<file path="config.mk">
export PLATFORM = ihp-sg13g2
export DESIGN_NAME = crop_frame_writer_flat
export DESIGN_NICKNAME = d
export VERILOG_FILES = /design/src/rtl/crop_frame_writer_if.sv /design/src/rtl/crop_frame_writer.sv /design/src/flat_wrapper.sv
export SDC_FILE = /design/constraint.sdc
export NUM_CORES = 1
export LEC_CHECK = 0
export BUFFER_PORTS_ARGS = -buffer_cell sg13g2_buf_2
export CORE_UTILIZATION = 55
export CTS_CLUSTER_DIAMETER = 200
export DETAILED_ROUTE_END_ITERATION = 6
export PLACE_DENSITY = 0.78
export SKIP_CTS_REPAIR_TIMING = 1
export SYNTH_ARGS = -nofsm -noshare
export SYNTH_HDL_FRONTEND = slang
export SYNTH_SLANG_ARGS = --single-unit
</file>
<file path="constraint.sdc">
create_clock -name clk -period 1.6 [get_ports clk]
set_clock_uncertainty 0.1 [all_clocks]
set_input_delay 0.24 -clock clk [delete_from_list [all_inputs] [get_ports clk]]
set_output_delay 0.24 -clock clk [all_outputs]
set_load 0.02 [all_outputs]
</file>
<file path="src/rtl/crop_frame_writer_if.sv">
// rtl/crop_frame_writer_if.sv - pixel stream and BRAM write-port interfaces for crop_frame_writer
interface pixel_stream_if;
    logic [7:0] pixel_i;
    logic       pixel_valid;

    modport master (output pixel_i, pixel_valid);
    modport slave  (input  pixel_i, pixel_valid);
endinterface

interface bram_wr_if;
    logic [31:0] bram_addr;
    logic [31:0] bram_data;
    logic [3:0]  write_enable;

    modport master (output bram_addr, bram_data, write_enable);
    modport slave  (input  bram_addr, bram_data, write_enable);
endinterface

</file>
<file path="src/rtl/crop_frame_writer.sv">
// rtl/crop_frame_writer.sv - packs 8-bit pixels into 32-bit words and writes ping-pong frames to BRAM
// Optional FRAME_WRITER_DROP_CNT_EN adds a saturating drop_count output.
module crop_frame_writer #(
    parameter int          IMG_W      = 32,
    parameter int          IMG_H      = 32,
    parameter logic [31:0] BASE_ADDR  = 32'h0,
    parameter int          BUF_STRIDE = 4096
) (
    input  logic           clk,
    input  logic           reset,
    pixel_stream_if.slave  pix,
    bram_wr_if.master      bram,
    input  logic [1:0]     buf_release,
    output logic           frame_done,
    output logic           done_buf,
    output logic [1:0]     buf_full,
    output logic           overflow
`ifdef FRAME_WRITER_DROP_CNT_EN
    ,
    output logic [15:0]    drop_count
`endif
);
    localparam int          N    = IMG_W * IMG_H;
    localparam logic [16:0] LAST = 17'(N - 1);

    typedef enum logic [1:0] {IDLE, FILL, DROP, DONE} state_t;

    state_t      state, state_nxt;
    logic [15:0] pix_cnt;
    logic        cur_buf, next_buf;
    logic [23:0] word_acc;

    logic        starting, start_fill, fill_pix, drop_pix, last_pix, tgt;
    logic [15:0] k;
    logic [31:0] word_nxt, wr_addr;
    logic [3:0]  lane_mask;
    logic [1:0]  rel_mask, set_mask;

    always_ff @(posedge clk or negedge reset) begin
        if (!reset) state <= IDLE;
        else        state <= state_nxt;
    end

    // DONE also accepts the first pixel of the next frame, so it starts frames like IDLE.
    always_comb begin
        state_nxt = state;
        if (state == DONE) state_nxt = IDLE;
        if (fill_pix)      state_nxt = last_pix ? DONE : FILL;
        else if (drop_pix) state_nxt = last_pix ? IDLE : DROP;
    end

    always_comb begin
        starting   = (state == IDLE || state == DONE) && pix.pixel_valid;
        start_fill = starting && !buf_full[next_buf];
        fill_pix   = start_fill || (state == FILL && pix.pixel_valid);
        drop_pix   = (starting && buf_full[next_buf]) || (state == DROP && pix.pixel_valid);
        k          = starting ? 16'd0 : pix_cnt;
        last_pix   = ({1'b0, k} == LAST);
        tgt        = starting ? next_buf : cur_buf;
        case (k[1:0])
            2'd0:    word_nxt = {24'h0, pix.pixel_i};
            2'd1:    word_nxt = {16'h0, pix.pixel_i, word_acc[7:0]};
            2'd2:    word_nxt = {8'h0, pix.pixel_i, word_acc[15:0]};
            default: word_nxt = {pix.pixel_i, word_acc};
        endcase
        lane_mask = {k[1:0] == 2'd3, k[1], k[1:0] != 2'd0, 1'b1};
        wr_addr   = BASE_ADDR + (tgt ? 32'(BUF_STRIDE) : 32'd0) + {16'h0, k[15:2], 2'b00};
        rel_mask  = buf_release & ~((state == FILL) ? (cur_buf ? 2'b10 : 2'b01) : 2'b00);
        set_mask  = (fill_pix && last_pix) ? (tgt ? 2'b10 : 2'b01) : 2'b00;
    end

    always_ff @(posedge clk or negedge reset) begin
        if (!reset) begin
            pix_cnt           <= '0;
            cur_buf           <= 1'b0;
            next_buf          <= 1'b0;
            word_acc          <= '0;
            bram.bram_addr    <= '0;
            bram.bram_data    <= '0;
            bram.write_enable <= '0;
            frame_done        <= 1'b0;
            done_buf          <= 1'b0;
            buf_full          <= 2'b00;
            overflow          <= 1'b0;
        end else begin
            frame_done        <= 1'b0;
            bram.write_enable <= 4'h0;
            buf_full          <= (buf_full & ~rel_mask) | set_mask;
            if (fill_pix || drop_pix) pix_cnt <= last_pix ? 16'd0 : k + 16'd1;
            if (starting) cur_buf <= next_buf;
            if (starting && buf_full[next_buf]) overflow <= 1'b1;
            if (fill_pix) begin
                word_acc <= word_nxt[23:0];
                if (k[1:0] == 2'd3 || last_pix) begin
                    bram.bram_addr    <= wr_addr;
                    bram.bram_data    <= word_nxt;
                    bram.write_enable <= lane_mask;
                end
                if (last_pix) begin
                    frame_done <= 1'b1;
                    done_buf   <= tgt;
                    next_buf   <= ~next_buf;
                end
            end
        end
    end

`ifdef FRAME_WRITER_DROP_CNT_EN
    always_ff @(posedge clk or negedge reset) begin
        if (!reset)
            drop_count <= '0;
        else if (starting && buf_full[next_buf] && drop_count != 16'hFFFF)
            drop_count <= drop_count + 16'd1;
    end
`endif
endmodule

</file>
<file path="src/flat_wrapper.sv">
// flat-port wrapper written by rule: the top's interface ports become plain ports
module crop_frame_writer_flat 
#(
    parameter int          IMG_W      = 32,
    parameter int          IMG_H      = 32,
    parameter logic [31:0] BASE_ADDR  = 32'h0,
    parameter int          BUF_STRIDE = 4096
)
  (clk, reset, buf_release, frame_done, done_buf, buf_full, overflow, pix_pixel_i, pix_pixel_valid, bram_bram_addr, bram_bram_data, bram_write_enable);
  pixel_stream_if pix_i ();
  bram_wr_if bram_i ();
  input  logic clk;
  input  logic reset;
  input  logic [1:0] buf_release;
  output logic frame_done;
  output logic done_buf;
  output logic [1:0] buf_full;
  output logic overflow;
  input wire logic [$bits(pix_i.pixel_i)-1:0] pix_pixel_i;
  input wire logic [$bits(pix_i.pixel_valid)-1:0] pix_pixel_valid;
  output wire logic [$bits(bram_i.bram_addr)-1:0] bram_bram_addr;
  output wire logic [$bits(bram_i.bram_data)-1:0] bram_bram_data;
  output wire logic [$bits(bram_i.write_enable)-1:0] bram_write_enable;
  assign pix_i.pixel_i = pix_pixel_i;
  assign pix_i.pixel_valid = pix_pixel_valid;
  assign bram_bram_addr = bram_i.bram_addr;
  assign bram_bram_data = bram_i.bram_data;
  assign bram_write_enable = bram_i.write_enable;
  crop_frame_writer #(.IMG_W(IMG_W), .IMG_H(IMG_H), .BASE_ADDR(BASE_ADDR), .BUF_STRIDE(BUF_STRIDE)) u_core (.clk(clk), .reset(reset), .pix(pix_i), .bram(bram_i), .buf_release(buf_release), .frame_done(frame_done), .done_buf(done_buf), .buf_full(buf_full), .overflow(overflow));
endmodule
</file>
* After elaboration in Yosys (flattened, before gate mapping)
Cells that the tools add are included.
** Word-level totals
- Flip-flop bits (word level) :: 117
- Output and inout port bits :: 73
- Word-level logic and storage cells :: 66
** Operators by class
- $add $sub $neg :: 2
- $lt $le $gt $ge :: 1
- Equal/unequal tests :: 7
- Multiplexer cells :: 20
- Bitwise logic cells :: 6
- Reduce and logical (&&, ||, !) cells :: 18
** Operator list (count)
- one-hot mux 32 bit (3 select lines) :: 1
- adder 32 x 16 -> 32 bit :: 1
- two-way mux 16 bit :: 2
- two-way mux 2 bit :: 9
- adder 16 x 1 -> 16 bit (second input constant) :: 1
- equality test 16 x 10 -> 1 bit (second input constant) :: 1
- two-way mux 13 bit :: 1
- equality test 2 bit (second input constant) :: 4
- two-way mux 4 bit :: 2
- logical AND 1 bit :: 6
- logical OR 1 bit :: 5
- two-way mux 1 bit :: 5
- bitwise AND 2 bit :: 2
- equality test 2 x 1 -> 1 bit (second input constant) :: 2
- logical NOT 2 bit :: 2
- inverter 2 bit :: 2
- AND reduction 2 bit :: 2
- nonzero test 3 bit :: 1
- < comparator 1 x 2 -> 1 bit (second input constant) :: 1
- OR 2 bit :: 1
- nonzero test 2 bit :: 1
- logical NOT 1 bit :: 1
- inverter 1 bit :: 1

* Depth between registers and ports, before layout
Gate-level depths: netlist of the first run.
- Word-level depth :: 8
- Mapped depth :: 7
- Mapped depth without buffers :: 5

* Least setup slack after synthesis of the first run
No wires, ideal clock.
- Path kind :: reg-to-reg
- Start point :: register u_core.pix_cnt[0]
- End point :: register u_core.done_buf
- Library setup time :: 122 ps
- Arrival :: 1176 ps
- Data required time :: 1378 ps
- Path slack :: 202 ps
- Cell stages (with the launch flop) :: 6
- Path buffers :: 0
- Period minus slack after synthesis :: 1398 ps
- Path through :: dfrbpq_1 > nand3_1 > nor3_2 > nand3_1 > nor4_2 > mux2_1
** Between the ends
- Longest elaborated chain between the ends :: 3
** Ends and longest elaborated chain
- start: declaration :: RTL line crop_frame_writer.sv:29 : logic [15:0] pix_cnt;
- start signal: assignment :: RTL line crop_frame_writer.sv:89 : if (fill_pix || drop_pix) pix_cnt <= last_pix ? 16'd0 : k + 16'd1;
- two-way mux 16 bit :: RTL line crop_frame_writer.sv:57 : k = starting ? 16'd0 : pix_cnt;
- equality test 16 x 10 -> 1 bit :: RTL line crop_frame_writer.sv:58 : last_pix = ({1'b0, k} == LAST);
- AND reduction 2 bit (no source line)
- end signal: assignment :: RTL line crop_frame_writer.sv:101 : done_buf <= tgt;
- end: declaration :: RTL line crop_frame_writer.sv:15 : output logic done_buf,
Every way passes these cells.
A chain may end at the register's enable or synchronous reset.

* Worst setup path after layout of the first run
- Start point :: register u_core.state[0]
- End point :: register u_core.bram.bram_data[2] (netlist name)
** Between the ends
- Longest elaborated chain between the ends :: 7
- Elaborated cells between the ends (all ways) :: 17
- Classes of those cells :: eq/ne: 6; mux: 2; reduce/logical: 9
** Ends and longest elaborated chain
- start: declaration :: RTL line crop_frame_writer.sv:28 : state_t state, state_nxt;
- start signal: assignment :: RTL line crop_frame_writer.sv:41 : else state <= state_nxt;
- equality test 2 bit / logical NOT 2 bit (equally long branches) :: RTL line crop_frame_writer.sv:53 : starting = (state == IDLE || state == DONE) && pix.pixel_valid;
- logical OR 1 bit :: RTL line crop_frame_writer.sv:53
- logical AND 1 bit :: RTL line crop_frame_writer.sv:53
- two-way mux 16 bit :: RTL line crop_frame_writer.sv:57
- equality test 16 x 10 -> 1 bit / equality test 2 bit (equally long branches) :: RTL line crop_frame_writer.sv:58, crop_frame_writer.sv:94
- logical OR 1 bit :: RTL line crop_frame_writer.sv:94 : if (k[1:0] == 2'd3 || last_pix) begin
- AND reduction 2 bit (no source line)
Parallel ways exist; a longest one is shown, timed or not.

==> results of run 1 <==
-- flip-flops by register name, summed over array words and instances (netlist names) --
| register | cells |
|---|---|
| u_core.bram.bram_addr | 15 |
| u_core.bram.bram_data | 32 |
| u_core.bram.write_enable | 1 |
| u_core.buf_full | 2 |
| u_core.cur_buf | 1 |
| u_core.done_buf | 1 |
| u_core.frame_done | 1 |
| u_core.next_buf | 1 |
| u_core.overflow | 1 |
| u_core.pix_cnt | 16 |
| u_core.state | 2 |
| u_core.word_acc | 24 |
-- layer usage --
layer / GRT usage (%) / vias up
Metal1: - / 1672
Metal2: 21.30 / 1473
Metal3: 11.85 / 59
Metal4: 0 / 0
Metal5: 0 / -
-- layout by cell type, fill, tap and decap left out, types with 3 or more instances in the layout --
master | synthesis | layout
dfrbpq_1 | 97 | 97
buf_2 | 2 | 73
nand2_1 | 60 | 60
o21ai_1 | 59 | 59
mux2_1 | 40 | 40
buf_1 | 34 | 37
inv_1 | 20 | 35
tielo | 1 | 17
buf_8 | 0 | 16
nor2_1 | 13 | 13
nand3_1 | 12 | 12
a22oi_1 | 9 | 9
a21oi_1 | 7 | 7
xor2_1 | 7 | 7
and2_1 | 6 | 6
a21o_1 | 6 | 6
dlygate4sd3_1 | 0 | 5
xnor2_1 | 4 | 4
nand2b_1 | 4 | 4
nor4_1 | 3 | 3
nor3_1 | 3 | 3
nand4_1 | 3 | 3
-- kinds of logic (layout without fill, tap and decap cells) --
group | count (synthesis) | in the layout | share of synthesized area, %
AO/OA/AOI/OAI | 82 | 82 | 10.07
XOR/XNOR | 11 | 11 | 2.043
buffers and inverters | 56 | 168 | 4.782
flip-flops | 97 | 97 | 60.80
multiplexers | 40 | 40 | 9.285
other | 1 | 17 | 0.09285
AND/OR/NAND/NOR | 118 | 118 | 12.93
-- per-stage QoR --
step | hold WS [ns] | util (%)
final | 0.02862 | 65.99
after global routing | 0.01608 | 65.99
after CTS | -0.01292 | 65.40
after detailed placement | 0.1757 | 62.00
after global placement | 0.1721 | 62.00
after floorplan | 0.1623 | -
-- final timing paths --
check | end | cells past startpoint | slack, ns | start
min in group asynchronous | u_core.cur_buf | 2 | 0.35 | reset
max in group asynchronous | u_core.pix_cnt[4] | 4 | 0.53 | reset
hold reg to reg | u_core.bram.bram_data[11] | 2 | 0.18 | u_core.bram.bram_data[11]
setup reg to reg | u_core.bram.bram_data[2] | 6 | 0.13 | u_core.state[0]
setup / recovery | u_core.bram.bram_data[2] | 6 | 0.13 | u_core.state[0]
hold / removal | u_core.word_acc[1] | 2 | 0.03 | pix_pixel_i[1]
-- cell type report --
class | instances | area [sq um] | area share, %
Clock buffer | 17 | 391.9 | 4.275
Tie cell | 17 | 123.4 | 1.346
Clock inverter | 15 | 81.65 | 0.8906
Sequential cell | 97 | 4752 | 51.83
Timing Repair Buffer | 116 | 1027 | 11.20
Multi-Input combinational cell | 251 | 2684 | 29.27
Inverter | 20 | 108.9 | 1.187
-- power by group through the flow --
stage               Sequential [W]  Combinational (W)  Clock, W
floorplan                  0.00435           0.000450         0
global placement           0.00419            0.00106         0
detailed placement         0.00420            0.00109         0
CTS                        0.00416            0.00109   0.00142
global route               0.00420            0.00118   0.00151
finish                     0.00416            0.00109   0.00139
==> qor.yml, run 1 <==
cells_and_area:
  num_antenna_cells: 0
  stdcell_area_sq_um: 9168
  final_layout_size_suffix_gt1_share_pct: 17.82
  instances_no_fill: 533
  fill_cells: 665
  area_growth_pct: 17.29
  nNetsFinal: 533
place:
  numPortBuffers: 68
  place_ws_ns: 0.07666
  dp_hpwl_mm: 10.69
  gp_congestion: 0.4651
  post_dp_cell_area_sq_um: 8613
  dp_cells: 496
logic_synthesis:
  yosys.area.top_type: "dfrbpq_1"
  synth-main-ff-cell: "dfrbpq_1"
  ys_types: 30
  syn_area_per_cell_sq_um: 19.30
  synth.most_common_cell: "dfrbpq_1"
  yosysSeqAreaShare_pct: 60.80
  synth_warnings: 1
  netlist.area_leader.share_pct: 60.80
  synthCells: 405
  ys_top_cells_by_area: "dfrbpq_1 61%, mux2_1 9.3%, o21ai_1 6.8%"
  ys_top_cells_by_count: "97 x dfrbpq_1, 60 x nand2_1, 59 x o21ai_1, 40 x mux2_1, 34 x buf_1"
  netlist_area_sq_um: 7816
  yosys_register_bits: 97
timing:
  maxSlewHeadroom_pct: 86.54
  rsz0062_at_grt: "no"
  tightest_slew_ns: 0.3375
  hold_violations: 0
  drv_fanout: 1
  setup_viol: 0
  timing.final.ws_setup_ns: 0.1295
  finalCritPeriodShare_pct: 91.91
  report.final.slew_viol_count: 0
  timing.fmax_mhz: 680.0
  fin_crit_ns: 1.470
  final.setup.tns_ns: 0
route:
  viasPerCell: 6.011
  dr.pass1.iters: 4
  dr_total_vias: 3204
  top_layer: "Metal4"
  antenna_left: 0
  drc: 0
  metal3_length_mm: 5.803
  dr_wl_metal4_microns: 277
  wl_per_cell_microns: 25.79
  wirelength_mm: 13.75
  drt_iter0_markers: 177
  routedLengthmetal2_mm: 7.665
pwr:
  power_w: 0.006632
  seq_power_share_pct: 62.7
  p_sw_share_pct: 21.11
  combPwrFrac_pct: 16.4
  cellLeakagePower_nw: 353.4
  power.switching_w: 0.001400
  vdd_drop_max_mv: 8.931
  clock_power_share_pct: 20.9
  power.density_nw_per_um2: 723.4
  p_int_w: 0.005232
die:
  core-area_sq_um: 13890
  die_w_microns: 154.2
  initial_core_util_pct: 56.26
  io_pins: 86
  die_h_microns: 154.2
  dieArea_sq_um: 23780
  fp-row-count: 31
  taps: 0
run:
  cap_violations: 0
grt:
  grt_overflow: 0
  grt_max_degree: 17
  grt_pass1_vias: 3325
  grt.total_usage_pct: 8.009
  grt_pass1_wl_mm: 21.70
  antenna_found_initial: 0
clock_network:
  clock_latency_ns: 0.34
  clock-sinks: 97
  numCtsBuffers: 17
  cts_tree: "done"
  cts.reportedPaths.clkPinSlew_ns: 0.04
  clockBufferDepth: 2
  cts_root_buf: "buf_4"
  cts_max_level: 4
worst_setup_path:
  path_class: "reg -> reg"
  worstPathArrival_ns: 1.60
  setup.worst_path.start_class: "flip-flop"
  crit_fanout: 8
  crit_slowest_cell: "xnor2_1"
  cp_common_cell: "mux2_1"
  cp-end-kind: "flip-flop"
  cp.required_ns: 1.73
  max_stage_delay_ns: 0.22
  path_cells: "xnor2_1 -> and2_1 -> a21oi_2 -> buf_1 -> mux2_1 -> mux2_1"
  worst-path-buf-inv: 1
  path_delay_family: "multiplexers"
run_status:
  violations: "max-fanout violations"
  status: "finished with violations"
hold_path:
  hp-class: "in -> reg"
No activity file was read; power rests on OpenSTA's default activity.
==> run 2, diff against run 1 <==
ABC_AREA = 1   (was default)
CELL_PAD_IN_SITES_DETAIL_PLACEMENT = 0   (was default)
CELL_PAD_IN_SITES_GLOBAL_PLACEMENT = 1   (was default)
CORE_UTILIZATION = 44   (was 55)
==> run 2 against run 1 <==
Against the previous run:
- the run ends with max-fanout violations, negative setup slack unresolved
- register-to-register slack worse by 0.18 ns
- sequential power is 7.5% higher
- clock power hardly changed
- setup slack worse by 0.18 ns
- non-clock buffer count is 40 higher
- flip-flop and latch count stayed put
- global-route usage is 0.95 points lower
- sequential share of layout area is 2.1 points lower
- total power is 15% higher
- synthesized cell count is 8.6% higher
- largest cell class unchanged
- largest power group unchanged
==> qor.yml, run 2 <==
run_status:
  status: "finished with violations"
  violations: "max-fanout violations, negative setup slack"
timing:
  whs_ns: 0.01599
  report.final.slew_viol_count: 0
  tightest_slew_ns: 0.3546
  timing.fmax_mhz: 606.9
  hold_violations: 0
  maxSlewHeadroom_pct: 85.86
  timing.final.ws_setup_ns: -0.04778
  setup_viol: 6
  drv_fanout: 1
  finalCritPeriodShare_pct: 103.0
  rsz0062_at_grt: "yes"
  fin_crit_ns: 1.648
logic_synthesis:
  yosysSeqAreaShare_pct: 61.34
  synthCells: 440
  synth-main-ff-cell: "dfrbpq_1"
  ys_top_cells_by_area: "dfrbpq_1 61%, nor2_1 7.1%, a21oi_1 6.9%"
  syn_area_per_cell_sq_um: 17.61
  ys_top_cells_by_count: "97 x dfrbpq_1, 76 x nor2_1, 59 x a21oi_1, 40 x buf_1, 28 x nand2_1"
  yosys_register_bits: 97
  netlist.area_leader.share_pct: 61.34
  synth.most_common_cell: "dfrbpq_1"
  synth_warnings: 1
  netlist_area_sq_um: 7747
  ys_types: 22
  yosys.area.top_type: "dfrbpq_1"
pwr:
  cellLeakagePower_nw: 517.1
  power.density_nw_per_um2: 797.3
  vdd_drop_max_mv: 8.678
grt:
  grt_pass1_wl_mm: 22.74
  grt.total_usage_pct: 7.057
  grt_pass1_vias: 3519
  antenna_found_initial: 0
  grt_max_degree: 17
  grt_overflow: 0
cells_and_area:
  layout_common_cells: "95 x dfrbpq_1, 82 x buf_2, 73 x nor2_1, 59 x a21oi_1, 58 x buf_1"
  area_growth_pct: 23.37
  final_layout_size_suffix_gt1_share_pct: 22.06
  final_common_cell: "dfrbpq_1"
  num_antenna_cells: 0
  largest-register: "u_core.bram.bram_data"
  top_regs: "u_core.bram.bram_data (32), u_core.word_acc (24), u_core.pix_cnt (16)"
  final_util_pct: 56.34
  largest_reg_flops: 32
  nNetsFinal: 603
worst_setup_path:
  reg2reg_depth: 13
  crit_fanout: 4
  setup.worst_path.start_class: "flip-flop"
  path_class: "reg -> reg"
  worstPathArrival_ns: 1.77
  cp.required_ns: 1.72
  cp-end-kind: "flip-flop"
route:
  drc: 0
  wirelength_mm: 14.35
  wl_per_cell_microns: 23.80
  routedLengthmetal2_mm: 7.885
  dr.pass1.iters: 4
  antenna_left: 0
  dr_wl_metal4_microns: 289
  metal3_length_mm: 6.178
  drt_iter0_markers: 197
  dr_total_vias: 3459
  viasPerCell: 5.736
  top_layer: "Metal4"
place:
  numPortBuffers: 68
  place_ws_ns: -0.04212
  gp_congestion: 0.5059
  dp_hpwl_mm: 10.93
clock_network:
  cts.reportedPaths.clkPinSlew_ns: 0.04
  cts_max_level: 4
  clock-sinks: 97
  clockBufferDepth: 2
  numCtsBuffers: 17
  clock_latency_ns: 0.34
  cts_root_buf: "buf_4"
  cts_tree: "done"
die:
  taps: 0
  die_h_microns: 167.7
  dieArea_sq_um: 28120
  fp-row-count: 34
  core-area_sq_um: 16960
  io_pins: 86
  die_w_microns: 167.7
  initial_core_util_pct: 45.67
run:
  cap_violations: 0
hold_path:
  hp-class: "in -> reg"
  hold_depth: 4
[run 2: per-layer routing]
layer   vias to the layer above  global-route usage (%)
Metal2                     1578                   18.11
Metal1                     1833                       -
Metal5                        -                       0
Metal3                       48                   10.94
Metal4                        0                       0
[run 2: final timing paths]
path                                           start                        end  slack (ns)
max                                  u_core.state[0]         u_core.pix_cnt[13]       -0.05
min                                   buf_release[0]         u_core.buf_full[0]        0.02
max reg2reg                          u_core.state[0]         u_core.pix_cnt[13]       -0.05
min reg2reg                u_core.bram.bram_addr[13]  u_core.bram.bram_addr[13]        0.20
max in group asynchronous                      reset  u_core.bram.bram_data[26]        0.88
min in group asynchronous                      reset   u_core.bram.bram_addr[5]        0.06
[run 2: power breakdown]
part | switching, W | total [W] | internal [W]
clock network | 0.000602 | 0.00139 | 0.000783
registers | 0.000241 | 0.00447 | 0.00423
logic | 0.00101 | 0.00176 | 0.000757
[run 2: critical path: stages, from the launching register on]
cell and delay [ns]:
dfrbpq_2 0.20, inv_2 0.04, nand2_2 0.05, nand3_1 0.08
nand4_1 0.15, nor3_2 0.11, nand3_1 0.13, nor3_2 0.14
nand3_1 0.16, nor3_2 0.16, buf_1 0.10, nor2_1 0.03
nand2_1 0.04, nand2_1 0.04
[run 2: logic make-up (layout without fill, tap and decap cells)]
| group | after synthesis | after routing | share of synthesized area, % |
|---|---|---|---|
| AOI/OAI and AO/OA | 104 | 104 | 12.59 |
| xor gates and xnor gates | 9 | 9 | 1.686 |
| buffers and inverters | 70 | 217 | 5.996 |
| DFF | 97 | 97 | 61.34 |
| muxes | 14 | 14 | 3.279 |
| other | 1 | 17 | 0.09369 |
| and+or+nand+nor | 145 | 145 | 15.01 |
[run 2: final cells by class]
type,count,area (sq um)
clock buffers,17,391.9
fillers,938,7406
inverters,29,170.6
flip-flops and latches,97,4756
clock inverters,15,81.65
tie cells,17,123.4
multi-input cells,272,2538
repair buffers,156,1497
[run 2: through the flow]
| stage | power (W) | TNS [ns] | std cells | cell area, sq um |
|---|---|---|---|---|
| after global placement | 0.006197 | -0.1341 | 551 | 8831 |
| after global routing | 0.008008 | -4.308 | 603 | 9558 |
| after floorplan | 0.005439 | -0.3234 | 456 | 7867 |
| after CTS | 0.007641 | -0.6896 | 583 | 9304 |
| final | 0.007620 | -0.1629 | 603 | 9558 |
| after detailed placement | 0.006237 | -0.3523 | 551 | 8831 |
==> run 3, diff against run 2 <==
CORE_UTILIZATION = 40   (was 44)
PLACE_DENSITY = 0.72   (was 0.78)
==> run 3 against run 2 <==
Against the previous run:
- the flow finishes with violations (max-fanout violations)
- setup slack improved by 0.048 ns
- sequential power barely moved
- register-to-register slack improved by 0.05 ns
- combinational power barely moved
- critical endpoint unchanged
==> qor.yml, run 3 (synthesized netlist as in run 2, its figures left out) <==
timing:
  maxSlewHeadroom_pct: 89.90
  setup_viol: 0
  whs_ns: 0.05605
  final.setup.tns_ns: 0
  finalCritPeriodShare_pct: 99.99
  hold_violations: 0
  report.final.slew_viol_count: 0
  rsz0062_at_grt: "yes"
  tightest_slew_ns: 0.2531
  timing.fmax_mhz: 625.1
  fin_crit_ns: 1.600
  drv_fanout: 1
clock_network:
  cts_max_level: 4
  cts.reportedPaths.clkPinSlew_ns: 0.03
  cts_tree: "done"
  cts_root_buf: "buf_8"
  clock_latency_ns: 0.29
  numCtsBuffers: 17
  clock-sinks: 97
  clockBufferDepth: 2
grt:
  antenna_found_initial: 0
  grt_pass1_vias: 3599
  grt_use_metal4_pct: 0
  use_metal2_pct: 17.13
  grt_max_degree: 17
  grt.busiest_layer: "Metal2"
  grt_pass1_wl_mm: 23.71
  grt_overflow: 0
  gr-usage-metal3_pct: 10.89
  grt.total_usage_pct: 6.826
die:
  initial_core_util_pct: 41.04
  die_w_microns: 174.2
  dieArea_sq_um: 30340
  die_h_microns: 174.2
  io_pins: 86
  core-area_sq_um: 18880
  taps: 0
  fp-row-count: 36
worst_setup_path:
  crit_path_end: "u_core.pix_cnt[13]"
  timing.rr.start: "u_core.state[0]"
  worstPathArrival_ns: 1.68
  setup.worst_path.start_class: "flip-flop"
  path_class: "reg -> reg"
  reg2reg_depth: 13
  rrSetupSlack_ns: 0.0002
  cp.required_ns: 1.68
  crit_fanout: 4
  critPathLaunch: "u_core.state[0]"
  cp-end-kind: "flip-flop"
  r2r_end: "u_core.pix_cnt[13]"
cells_and_area:
  num_antenna_cells: 0
  nNetsFinal: 595
  top_regs: "u_core.bram.bram_data (32), u_core.word_acc (24), u_core.pix_cnt (16)"
  largest_reg_flops: 32
  fill_cells: 1084
  final_common_cell: "dfrbpq_1"
  largest-register: "u_core.bram.bram_data"
  area_growth_pct: 26.51
  final_layout_size_suffix_gt1_share_pct: 20.84
  layout_common_cells: "95 x dfrbpq_1, 76 x buf_2, 72 x nor2_1, 60 x buf_1, 59 x a21oi_1"
  stdcell_area_sq_um: 9801
pwr:
  vdd_drop_max_mv: 15.56
  p_int_w: 0.006489
  combPwrFrac_pct: 20.5
  power.density_nw_per_um2: 867.9
  clock_power_share_pct: 26.7
  p_sw_share_pct: 23.70
  cellLeakagePower_nw: 626.2
  power.switching_w: 0.002016
  power_w: 0.008506
  seq_power_share_pct: 52.8
place:
  dp_hpwl_mm: 11.43
  numPortBuffers: 68
  gp_congestion: 0.4953
  post_dp_cell_area_sq_um: 8813
run_status:
  violations: "max-fanout violations"
  status: "finished with violations"
run:
  cap_violations: 0
route:
  wirelength_mm: 15.15
  drt_iter0_markers: 197
  dr.pass1.iters: 4
  viasPerCell: 5.766
  drc: 0
  antenna_left: 0
  wl_per_cell_microns: 25.46
  dr_total_vias: 3431
hold_path:
  hp-class: "in -> reg"
  min-delay-start: "buf_release[1]"
==> run 3: how the worst min path moves through the flow <==
| stage | depth (start not counted) | endpoint | slack, ns |
|---|---|---|---|
| 2_1_floorplan | 1 | u_core.frame_done | 0.17 |
| 3_3_place_gp | 2 | u_core.overflow | 0.17 |
| 3_5_place_dp | 2 | u_core.overflow | 0.18 |
| 4_1_cts | 2 | u_core.bram.bram_data[28] | 0.04 |
| 5_1_grt | 2 | u_core.bram.bram_data[28] | 0.05 |
| 6_report | 4 | u_core.buf_full[1] | 0.06 |
==> run 3: power by group through the flow <==
| stage | clock network (W) | registers, W | logic [W] |
|---|---|---|---|
| floorplan | 0 | 0.00475 | 0.000692 |
| global placement | 0 | 0.00450 | 0.00171 |
| detailed placement | 0 | 0.00451 | 0.00174 |
| CTS | 0.00231 | 0.00450 | 0.00174 |
| global route | 0.00240 | 0.00456 | 0.00193 |
| finish | 0.00227 | 0.00449 | 0.00174 |
==> run 3: layer usage <==
metal | routed length, microns | share of wire, %
Metal2 | 8135 | 54
Metal3 | 6828 | 45
Metal4 | 186 | 1.2
Metal5 | 0 | 0
==> run 3: through the flow <==
step / setup WS (ns) / cells / utilization, %
6_report: 0.0001522 / 595 / 51.92
5_1_grt: -0.1613 / 595 / 51.92
4_1_cts: -0.06882 / 583 / 51.09
3_5_place_dp: -0.05905 / 551 / 46.68
3_3_place_gp: 0.03135 / 551 / 46.68
2_1_floorplan: -0.05507 / 456 / -
==> run 3: cell type report <==
type	count	area (sq um)	area share, %
flip-flops and latches	97	4756	48.52
multi-input cells	272	2549	26.01
repair buffers	148	1372	13.99
clock buffers	17	749.3	7.645
inverters	29	170.6	1.740
tie cells	17	123.4	1.259
clock inverters	15	81.65	0.8330
==> run 3: worst max-delay path: stages (launching register included) <==
cell      delay, ns
dfrbpq_2       0.19
inv_2          0.04
nand2_2        0.05
nand3_1        0.08
nand4_1        0.15
nor3_2         0.12
nand3_1        0.12
nor3_2         0.14
nand2_2        0.10
inv_2          0.06
nand3_1        0.12
o21ai_1        0.11
nand2_1        0.06
nand2_1        0.04
